[src/rtl/uart_pkg.sv]
// Shared constants and drain-FSM state encoding for the UART transmit feeder.
package uart_pkg;

  localparam int UART_DATA_W       = 8;
  localparam int UART_BUSY_TIMEOUT = 4;

  localparam logic [1:0] UART_ST_IDLE      = 2'd0;
  localparam logic [1:0] UART_ST_START     = 2'd1;
  localparam logic [1:0] UART_ST_WAIT_BUSY = 2'd2;
  localparam logic [1:0] UART_ST_WAIT_DONE = 2'd3;

  typedef enum logic [1:0] {
    ST_IDLE      = UART_ST_IDLE,
    ST_START     = UART_ST_START,
    ST_WAIT_BUSY = UART_ST_WAIT_BUSY,
    ST_WAIT_DONE = UART_ST_WAIT_DONE
  } drain_state_t;

endpackage

[src/rtl/uart_tx_feeder_byte_fifo.sv]
// Parameterised synchronous byte FIFO with registered level/full/empty.
module byte_fifo
  import uart_pkg::*;
#(
  parameter int DEPTH = 16
) (
  input  logic                   clk,
  input  logic                   rst,
  input  logic                   wr_en,
  input  logic [UART_DATA_W-1:0] wr_data,
  input  logic                   rd_en,
  output logic [UART_DATA_W-1:0] rd_data,
  output logic                   full,
  output logic                   empty,
  output logic [$clog2(DEPTH):0] level
);

  localparam int AW = $clog2(DEPTH);

  logic [UART_DATA_W-1:0] mem [DEPTH];
  logic [AW-1:0]          wr_ptr;
  logic [AW-1:0]          rd_ptr;
  logic                   wr_ok;
  logic                   rd_ok;
  logic [AW:0]            level_nxt;

  // A write while full is dropped even if a pop frees a slot on the same edge.
  assign wr_ok   = wr_en && !full;
  assign rd_ok   = rd_en && !empty;
  assign rd_data = mem[rd_ptr];

  always_comb begin
    level_nxt = level;
    if (wr_ok && !rd_ok) begin
      level_nxt = level + 1'b1;
    end else if (!wr_ok && rd_ok) begin
      level_nxt = level - 1'b1;
    end
  end

  always_ff @(posedge clk) begin
    if (rst) begin
      wr_ptr <= '0;
      rd_ptr <= '0;
      level  <= '0;
      full   <= 1'b0;
      empty  <= 1'b1;
    end else begin
      if (wr_ok) wr_ptr <= wr_ptr + 1'b1;
      if (rd_ok) rd_ptr <= rd_ptr + 1'b1;
      level <= level_nxt;
      full  <= (level_nxt == (AW+1)'(DEPTH));
      empty <= (level_nxt == '0);
    end
  end

  always_ff @(posedge clk) begin
    if (wr_ok) mem[wr_ptr] <= wr_data;
  end

endmodule

[src/rtl/uart_tx_feeder.sv]
// Byte FIFO plus drain FSM feeding a UART transmitter via tx_start/tx_busy.
// Optional dropped-write reporting (overflow, drop_cnt) with UART_TX_FEEDER_OVF_EN.
module uart_tx_feeder
  import uart_pkg::*;
#(
  parameter int DEPTH = 16
) (
  input  logic                   clk,
  input  logic                   rst,
  input  logic                   wr_en,
  input  logic [UART_DATA_W-1:0] wr_data,
  output logic                   full,
  output logic                   empty,
  output logic [$clog2(DEPTH):0] level,
  output logic                   tx_start,
  output logic [UART_DATA_W-1:0] txdata,
  input  logic                   tx_busy,
`ifdef UART_TX_FEEDER_OVF_EN
  output logic                   overflow,
  output logic [7:0]             drop_cnt,
`endif
  output logic [1:0]             state_dbg
);

  localparam int TW = $clog2(UART_BUSY_TIMEOUT);

  drain_state_t           state;
  logic [TW-1:0]          wait_cnt;
  logic [UART_DATA_W-1:0] head;
  logic                   pop;

  // Handshake: a byte moves from the FIFO (valid = !empty) to the transmitter
  // (ready = !tx_busy) only while the drain is IDLE; that edge pops the head
  // into txdata, tx_start marks it for one cycle, and txdata then holds until
  // the next pop, i.e. at least until tx_busy has fallen again.
  assign pop       = (state == ST_IDLE) && !empty && !tx_busy;
  assign state_dbg = state;

  byte_fifo #(.DEPTH(DEPTH)) u_fifo (
    .clk     (clk),
    .rst     (rst),
    .wr_en   (wr_en),
    .wr_data (wr_data),
    .rd_en   (pop),
    .rd_data (head),
    .full    (full),
    .empty   (empty),
    .level   (level)
  );

  always_ff @(posedge clk) begin
    if (rst) begin
      state    <= ST_IDLE;
      tx_start <= 1'b0;
      txdata   <= '0;
      wait_cnt <= '0;
    end else begin
      tx_start <= 1'b0;
      case (state)
        ST_IDLE: begin
          if (pop) begin
            txdata   <= head;
            tx_start <= 1'b1;
            state    <= ST_START;
          end
        end
        ST_START: begin
          wait_cnt <= '0;
          state    <= ST_WAIT_BUSY;
        end
        // tx_busy is registered in the transmitter, so it lags the start pulse.
        ST_WAIT_BUSY: begin
          if (tx_busy) begin
            state <= ST_WAIT_DONE;
          end else if (wait_cnt == TW'(UART_BUSY_TIMEOUT - 1)) begin
            state <= ST_IDLE;
          end else begin
            wait_cnt <= wait_cnt + 1'b1;
          end
        end
        ST_WAIT_DONE: begin
          if (!tx_busy) state <= ST_IDLE;
        end
        default: state <= ST_IDLE;
      endcase
    end
  end

`ifdef UART_TX_FEEDER_OVF_EN
  always_ff @(posedge clk) begin
    if (rst) begin
      overflow <= 1'b0;
      drop_cnt <= 8'h00;
    end else if (wr_en && full) begin
      overflow <= 1'b1;
      if (drop_cnt != 8'hFF) drop_cnt <= drop_cnt + 1'b1;
    end
  end
`else
  // Without reporting, a write while full simply vanishes inside the FIFO.
`endif

endmodule
[config.mk]
export PLATFORM = ihp-sg13g2
export DESIGN_NAME = uart_tx_feeder
export DESIGN_NICKNAME = d
export VERILOG_FILES = /design/src/rtl/uart_pkg.sv /design/src/rtl/uart_tx_feeder_byte_fifo.sv /design/src/rtl/uart_tx_feeder.sv
export SDC_FILE = /design/constraint.sdc
export NUM_CORES = 1
export LEC_CHECK = 0
export BUFFER_PORTS_ARGS = -buffer_cell sg13g2_buf_2
export CORE_MARGIN = 24
export CORE_UTILIZATION = 35
export DETAILED_ROUTE_END_ITERATION = 7
export GPL_TIMING_DRIVEN = 1
export PLACE_DENSITY = 0.5
export SYNTH_ARGS = -nofsm -noshare
export SYNTH_HDL_FRONTEND = slang
export SYNTH_SLANG_ARGS = --single-unit
[constraint.sdc]
create_clock -name clk -period 1.8 [get_ports clk]
set_input_delay 0.09 -clock clk [delete_from_list [all_inputs] [get_ports clk]]
set_output_delay 0.09 -clock clk [all_outputs]
set_load 0.05 [all_outputs]
==> results of run 1 <==
-- report_power, final --
group	internal, mW	switching, mW
logic	0.635	0.519
registers	5.25	0.158
clock network	2.64	1.16
total	8.53	1.84
-- kinds of logic (layout without fill, tap and decap cells) --
logic type | count (synthesis) | in the layout | share of synthesized area
AO/OA/AOI/OAI | 23 | 23 | 0.0162
AND/OR/NAND/NOR | 90 | 90 | 0.0607
buffers and inverters | 64 | 159 | 0.0490
multiplexers | 170 | 170 | 0.291
other | 1 | 156 | 0.000545
XOR/XNOR | 8 | 8 | 0.00871
flip-flops | 156 | 156 | 0.573
-- worst max-delay path, delay by kind of cell, from the launching register on --
kind / cells / cell delay (ps)
AND/OR/NAND/NOR: 1 / 60
buffers and inverters: 2 / 440
multiplexers: 2 / 430
flip-flops: 1 / 300
AO/OA/AOI/OAI: 1 / 60
-- metal layers --
layer   vias up  part of all wire
Metal3       40              0.47
Metal4        0            0.0079
Metal1     2355                 -
Metal5        -                 0
Metal2     2042              0.52
-- what timing repair did --
action,in CTS,in global routing
resized for setup,0,0
setup buffers,0,0
hold buffers,6,0
hold endpoints to repair,19,0
-- state kept, by name, indices dropped and copies added, names as in the netlist --
register       flops
tx_start           1
u_fifo.full        1
u_fifo.wr_ptr      4
wait_cnt           2
u_fifo.level       5
txdata             8
state_dbg          2
u_fifo.empty       1
u_fifo.mem       128
u_fifo.rd_ptr      4
-- cell usage in the layout, fill, tap and decap left out, types with 5 or more instances in the layout --
cell | Yosys | final
o21ai_1 | 5 | 5
buf_8 | 2 | 33
nand2_1 | 21 | 21
tiehi | 1 | 156
mux4_1 | 40 | 40
and3_1 | 5 | 5
buf_2 | 8 | 39
nor2b_1 | 6 | 6
buf_16 | 0 | 16
nor2_1 | 23 | 23
dfrbpq_1 | 156 | 156
nor3_1 | 5 | 5
buf_1 | 27 | 53
nand3_1 | 7 | 7
inv_1 | 6 | 10
a21oi_1 | 16 | 16
mux2_1 | 130 | 130
nand4_1 | 5 | 5
dlygate4sd3_1 | 0 | 6
-- final cells by class --
class | count | area (um2)
Clock inverter | 4 | 21.8
Multi-Input combinational cell | 291 | 5020
Tie cell | 156 | 1130
Sequential cell | 156 | 7640
Clock buffer | 49 | 1500
Timing Repair Buffer | 100 | 865
Inverter | 6 | 32.7
Fill cell | 2104 | 20600
-- worst min-delay path by stage --
stage	start	endpoint	slack, ps	cells after the start
6_report	wr_data[6]	u_fifo.mem[7][6]	90	3
5_1_grt	wr_data[6]	u_fifo.mem[5][6]	90	3
4_1_cts	wr_data[6]	u_fifo.mem[7][6]	70	3
3_5_place_dp	txdata[2]	txdata[2]	290	2
3_3_place_gp	txdata[5]	txdata[5]	290	2
2_1_floorplan	tx_busy	state_dbg[0]	200	2
==> metrics, run 1 <==
worst path required time=2040 ps; Initial Utilization=0.362; Metal3 wire length=11,200 um; fin nets=772; crit path to=txdata[1]; Warnings, synthesis=1; worst r2r src=u_fifo.rd_ptr[2]; die outline width=243 um; post-route minimum period=1410 ps; Gate Count Post-Synth=512; failing checks=max-fanout violations; Setup Skew=3.36 ps; largest cells by area after synthesis=dfrbpq_1 (57%), mux2_1 (18%), mux4_1 (11%); RSZ-0062 raised after global routing=no; global route overflow=0; CP most frequent cell=mux4_1; tap cells=0; Metal2 WL=12,200 um; final slew viol count=0; initial antenna violation count=0; setup TNS=0 ps; crit path max fanout=8; routed wl Metal4=186 um; final critical-path share of the clock period=0.783; routability-driven placement congestion ratio=0.466; Metal2 GRT Util=0.127; R2R setup slack=390 ps; hold crit path type=primary input to flop; vias in the first global route=5,004; DRT antenna net count=0; final wirelength=23,500 um; Worst-Margin Slew=372 ps; CP Launch Type=flop; global-route wire length before repair=35,600 um; Core Footprint=0.0368 mm2; most used routing layer=Metal2; DRC viols=0; H-tree level count=5; Metal4 usage=0; TritonCTS clock tree=built; post-route cell area=0.0162 mm2; count leader, synth=dfrbpq_1; Worst Path Class, Setup=flop to flop; sequential area share after synthesis=0.573; leakage=1390 nW; Worst Setup Slack, final=391 ps; maximum vdd drop=5560 uV; first-pass iteration count of the detailed router=4; Setup violations, final=0; Slew headroom=0.852; Num CTS Buffers=49; via count=4,437; Syn Area/Cell=26.0 um2; Clock Latency Late Sink=370 ps; R2R Path End=txdata[1]; hpwl dp=17,100 um; Yosys top cell area share=0.573; status=finished with violations; DP Worst Slack=382 ps; most frequent cells after synthesis=dfrbpq_1 (156), mux2_1 (130), mux4_1 (40); CP max stage cell=dfrbpq_1; Most used DFF post-synth=dfrbpq_1; Critical Path AT=1650 ps; CTS Buffer Depth=3; Yosys cell types=31; Die Area=0.0591 mm2; DP Area=0.0146 mm2; Die Y=243 um; Worst Reg-to-Reg Cells=6; share of layout cells above drive strength 1=0.119; Synth area leader=dfrbpq_1; Final Hold Fails=0; P&R area growth vs syn=21.7%; n_diodes=0; FP Rows=50; Metal3 Use GR=0.0932; Root Driver=buf_8; PnR Total Power=10.4 mW; CP endpoint kind=flop; Cell Area, Synth=0.0133 mm2; CTS clk-pin slew, worst paths=20 ps; Vias/cell=5.82; Largest stage delay, worst path=300 ps; Pwr per Cell Area=639 mW/mm2; Final Util=0.440; CTS Sinks=156; All-Layer GR Usage=0.0542; pin count of the biggest net entering global routing=17; Hold Slack=91.0 ps; initial DRC count=149; Port-buffer cells=29; IO Count=30; Worst Setup SP=u_fifo.rd_ptr[2]; Cell Count, Final, Fillers Out=762; max-fanout violation count=1; Max Fclk=710 MHz; wire length per cell=30.8 um; Max Cap Viol=0; crit-path cells=buf_2, buf_1, mux4_1, mux4_1, nand2_1, a21oi_1; dpl cells=703; Seq cells post-synth=156
No activity file was read; power rests on OpenSTA's default activity.
==> run 2, diff against run 1 <==
==> constraint.sdc (replaced) <==
create_clock -name clk -period 1.3 [get_ports clk]
set_input_delay 0.065 -clock clk [delete_from_list [all_inputs] [get_ports clk]]
set_output_delay 0.065 -clock clk [all_outputs]
set_load 0.05 [all_outputs]
==> run 2 against run 1 <==
  * The flow still finishes with violations (max-fanout violations)
  * Sequential share of layout area decreased by 0.78 points
  * Clock skew increased by 2.2 ps
  * Wire length increased by 5.9%
  * Global-route usage increased by 0.37 points
  * Fmax increased by 18%
  * Final area increased by 1.7%
  * Power increased by 39%
  * Sequential cell count unchanged
  * Critical path type unchanged
  * Largest power group unchanged
  * Clock-buffer cell count unchanged
  * Worst hold slack got worse by 39 ps
==> metrics, run 2 (synthesis gave the netlist of run 1 again) <==
CP endpoint kind=flop; wire length per cell=32.3 um; hpwl dp=18,000 um; Pwr per Cell Area=874 mW/mm2; H-tree level count=5; Clock Latency Late Sink=370 ps; DRC viols=0; failing checks=max-fanout violations; IO Count=30; post-route minimum period=1190 ps; Top reg by flops=u_fifo.mem; worst path required time=1540 ps; Worst Reg-to-Reg Cells=6; vias in the first global route=5,083; Root Driver=buf_8; PnR Total Power=14.4 mW; Switching Fraction=0.178; final slew viol count=0; Worst-Margin Slew=376 ps; initial antenna violation count=0; Final Hold Fails=0; RSZ-0062 raised after global routing=no; CTS Sinks=156; Vias/cell=5.84; Num CTS Buffers=49; crit path max fanout=8; Regs by FF count=u_fifo.mem: 128 flops, txdata: 8 flops, u_fifo.level: 5 flops; post-CTS setup buffer count=0; Setup violations, final=0; pin count of the biggest net entering global routing=17; Initial Utilization=0.362; share of layout cells above drive strength 1=0.149; initial DRC count=157; maximum vdd drop=11,900 uV; status=finished with violations; P_sw=2.57 mW; final critical-path share of the clock period=0.915; Hold Path Origin=wr_data[3]; R2R Path End=txdata[6]; global route overflow=0; Port-buffer cells=29; die outline width=243 um; CTS clk-pin slew, worst paths=30 ps; CTS Buffer Depth=3; P&R area growth vs syn=23.8%; Clock power frac=0.367; All-Layer GR Usage=0.0578; tap cells=0; Die Y=243 um; Int Power=11.8 mW; fin nets=780; hold depth=3; Setup Skew=5.61 ps; routability-driven placement congestion ratio=0.468; commonest cells after routing, fill and taps aside=dfrbpq_1 (156), tiehi (156), mux2_1 (130); Max Cap Viol=0; TritonCTS clock tree=built; CP Launch Type=flop; max FFs per register=128; Hold Slack=51.5 ps; via count=4,493; final wirelength=24,900 um; hold crit path type=primary input to flop; Core Footprint=0.0368 mm2; Flop pwr share=0.520; R2R setup slack=110 ps; n_diodes=0; FP Rows=50; Hold Path Sink=u_fifo.mem[2][3]; Die Area=0.0591 mm2; Slew headroom=0.850; worst r2r src=u_fifo.rd_ptr[0]; Worst Path Class, Setup=flop to flop; first-pass iteration count of the detailed router=4; Max Fclk=840 MHz; Critical Path AT=1430 ps; Combinational Power Share=0.112; leakage=1380 nW; global-route wire length before repair=37,600 um; max-fanout violation count=1; DRT antenna net count=0; setup TNS=0 ps
run 2: changes by cell type in the layout (fill, tap and decap cells not counted), sizes merged:
cell	delta
buf	+6
dlygate4sd3	+2
run 2: power by group through the flow:
stage | combinational (mW) | sequential, mW | clock [mW]
final | 1.62 | 7.50 | 5.30
after global routing | 1.76 | 7.56 | 5.58
after CTS | 1.64 | 7.51 | 5.35
after detailed placement | 1.62 | 7.56 | 0
after global placement | 1.60 | 7.55 | 0
after floorplan | 1.17 | 7.59 | 0
run 2: stage by stage:
step / instance area (um2) / util / std cells / setup slack [ps]
final: 16500 / 0.448 / 770 / 110
after global routing: 16500 / 0.448 / 770 / 14.0
after CTS: 16500 / 0.447 / 770 / 41.3
after detailed placement: 14800 / 0.402 / 709 / 56.3
after global placement: 14800 / 0.402 / 709 / 58.1
after floorplan: 14500 / - / 667 / 60.5
run 2: layout make-up:
class / instances / area [um2]
fillers: 2121 / 20300
flip-flops and latches: 156 / 7640
repair buffers: 108 / 1120
clock buffers: 49 / 1500
tie cells: 156 / 1130
inverters: 6 / 32.7
clock inverters: 4 / 21.8
multi-input cells: 291 / 5040
run 2: worst max-delay path: stages, from the launching register on:
cell      delay (ps)
dfrbpq_1         250
buf_8            140
buf_2            130
mux4_1           240
mux4_1           190
nand2_1           50
a21oi_1           60
run 2: worst max-delay path by stage:
stage | to | cells past startpoint | start | slack [ps]
final | txdata[6] | 6 | u_fifo.rd_ptr[0] | 110
after global routing | txdata[6] | 6 | u_fifo.rd_ptr[0] | 10
after CTS | txdata[0] | 5 | u_fifo.rd_ptr[0] | 40
after detailed placement | txdata[0] | 5 | u_fifo.rd_ptr[0] | 60
after global placement | txdata[0] | 5 | u_fifo.rd_ptr[0] | 60
after floorplan | u_fifo.level[3] | 6 | state_dbg[1] | 60
run 2: layer usage:
layer	up-vias	wire, um	track usage
Metal1	2377	-	-
Metal2	2084	12300	0.127
Metal3	32	12200	0.104
Metal4	0	360	0.00192
Metal5	-	0	0
run 2: repair_timing:
action | in CTS | in global routing
endpoints found under the hold margin | 28 | 0
resized for setup | 0 | 5
endpoints found under the setup margin | 0 | 22
hold buffers | 8 | 0
==> run 3, diff against run 2 <==
--- a/config.mk
+++ b/config.mk
@@ -5,12 +5,14 @@
 export SDC_FILE = /design/constraint.sdc
 export NUM_CORES = 1
 export LEC_CHECK = 0
+export ABC_AREA = 1
 export BUFFER_PORTS_ARGS = -buffer_cell sg13g2_buf_2
 export CORE_MARGIN = 24
 export CORE_UTILIZATION = 35
 export DETAILED_ROUTE_END_ITERATION = 7
 export GPL_TIMING_DRIVEN = 1
-export PLACE_DENSITY = 0.5
+export PLACE_DENSITY = 0.49
+export SKIP_CTS_REPAIR_TIMING = 1
 export SYNTH_ARGS = -nofsm -noshare
 export SYNTH_HDL_FRONTEND = slang
 export SYNTH_SLANG_ARGS = --single-unit
==> run 3 against run 2 <==
  * The run ends with negative hold slack, max-fanout violations unresolved
  * Largest power group unchanged
  * Critical path depth up 2
  * Clock skew up 0.55 ps
  * Critical path type unchanged
  * Sequential share of layout area down 1.4 points
  * Clock-buffer cell count unchanged
  * Wire length up 18%
  * Combinational power up 16%
==> metrics, run 3 <==
status=finished with violations; failing checks=negative hold slack, max-fanout violations; Most used DFF post-synth=dfrbpq_1; R2R setup slack=110 ps; Die Y=245 um; Max Fclk=844 MHz; FP Rows=51; Die Area=0.0600 mm2; final slew viol count=0; Clock Latency Late Sink=370 ps; Switching Fraction=0.209; routed wl Metal4=278 um; Pwr per Cell Area=870 mW/mm2; first-pass iteration count of the detailed router=4; Setup Skew=6.16 ps; Hold Slack=-9.46 ps; Core Footprint=0.0379 mm2; Flop pwr share=0.513; initial DRC count=221; Slew headroom=0.870; CP endpoint kind=flop; n_diodes=0; All-Layer GR Usage=0.0646; Synth area leader=dfrbpq_1; pin count of the biggest net entering global routing=17; worst r2r src=u_fifo.full; Critical Path AT=1420 ps; crit path max fanout=8; maximum vdd drop=19,400 uV; CTS clk-pin slew, worst paths=30 ps; CP Launch Type=flop; P_sw=3.09 mW; count leader, synth=nand2_1; Metal2 WL=14,900 um; Worst Path Class, Setup=flop to flop; Gate Count Post-Synth=846; worst path required time=1540 ps; Setup violations, final=0; vias in the first global route=6,572; global route overflow=0; Final Hold Fails=3; Cell Area, Synth=0.0136 mm2; CTS Sinks=156; max FFs per register=128; Seq cells post-synth=156; Worst Setup SP=u_fifo.full; RSZ-0062 raised after global routing=no; Clock power frac=0.359; Metal3 wire length=14,300 um; Hold Path Origin=wr_data[6]; die outline width=245 um; H-tree level count=5; leakage=1390 nW; post-route cell area=0.0170 mm2; fin nets=1,154; largest cells by area after synthesis=dfrbpq_1 (56%), nand2_1 (9.3%), o21ai_1 (9.1%); routability-driven placement congestion ratio=0.488; Int Power=11.7 mW; via count=6,223; fill count=2,329; sequential area share after synthesis=0.563; Top reg by flops=u_fifo.mem; final critical-path share of the clock period=0.912; max-fanout violation count=1; Syn Area/Cell=16.1 um2; commonest cells after routing, fill and taps aside=nand2_1 (173), dfrbpq_1 (156), tiehi (156); most frequent cells after synthesis=nand2_1 (174), dfrbpq_1 (156), o21ai_1 (136); Num CTS Buffers=49; wire length per cell=25.8 um; most common cell after layout, fill and taps aside=nand2_1; DRT antenna net count=0; DP Area=0.0153 mm2; IO Count=30; Combinational Power Share=0.127; Warnings, synthesis=1; DRC viols=0; Root Driver=buf_8; Initial Utilization=0.358; Regs by FF count=u_fifo.mem: 128 flops, txdata: 8 flops, u_fifo.level: 5 flops; Worst-Margin Slew=327 ps; Yosys top cell area share=0.563; Vias/cell=5.44; Max Cap Viol=0; post-route minimum period=1190 ps; Yosys cell types=26; P&R area growth vs syn=25.2%; CTS Buffer Depth=3; setup TNS=0 ps; Port-buffer cells=29; initial antenna violation count=0; share of layout cells above drive strength 1=0.122; hold crit path type=primary input to flop; TritonCTS clock tree=built; hpwl dp=22,600 um; global-route wire length before repair=44,400 um; tap cells=0; final wirelength=29,500 um
run 3: cell count changes in the layout (fill, tap and decap cells not counted), sizes merged, moves of 44 or more:
cell	previous run	this run
nand2	21	184
o21ai	5	136
mux2	130	0
nand3	7	88
nand2b	4	62
buf	149	193
run 3: layout make-up:
cell class,count,area (um2),share of cell area
clock buffers,49,1500,0.0885
clock inverters,4,21.8,0.00128
inverters,32,192,0.0113
multi-input cells,597,5140,0.302
flip-flops and latches,156,7640,0.449
tie cells,156,1130,0.0666
repair buffers,150,1380,0.0809
run 3: final timing paths:
kind,endpoint,depth (start not counted)
worst max-delay path,u_fifo.mem[3][6],8
worst min-delay path,u_fifo.mem[5][6],3
worst max register to register,u_fifo.mem[3][6],8
worst min register to register,u_fifo.mem[12][7],2
run 3: power groups by stage:
stage / logic (mW) / registers [mW] / clock network [mW]
after floorplan: 1.12 / 7.76 / 0
after global placement: 1.87 / 7.66 / 0
after detailed placement: 1.88 / 7.66 / 0
after CTS: 1.88 / 7.61 / 5.38
after global routing: 2.11 / 7.65 / 5.61
final: 1.88 / 7.59 / 5.31
run 3: routing by layer:
metal	GRT usage	share of wire	up-vias
Metal1	-	-	3385
Metal2	0.143	0.50	2800
Metal3	0.117	0.49	38
Metal4	0	0.0094	0
Metal5	0	0	-
run 3: cell families after synthesis:
logic type	Yosys count	synth area share
buf+inv	92	0.0594
xor+xnor	1	0.00107
simple gates	395	0.241
compound gates	201	0.135
flops	156	0.563
other cells	1	0.000534
run 3: per-stage QoR:
| stage | setup WS (ps) | power [mW] | utilization | cells |
|---|---|---|---|---|
| 2_1_floorplan | 169 | 8.88 | - | 1001 |
| 3_3_place_gp | 59.0 | 9.54 | 0.403 | 1077 |
| 3_5_place_dp | 56.7 | 9.54 | 0.403 | 1077 |
| 4_1_cts | 49.5 | 14.9 | 0.443 | 1130 |
| 5_1_grt | 1.65 | 15.4 | 0.448 | 1144 |
| 6_report | 115 | 14.8 | 0.448 | 1144 |
run 3: worst max-delay path, stage by stage, from the launching register on:
cell      delay (ps)
dfrbpq_1         190
inv_4             30
nand2_2          120
inv_4             70
nand2_2           80
nor2_2           160
nand2_2          110
buf_1            170
o21ai_1          120
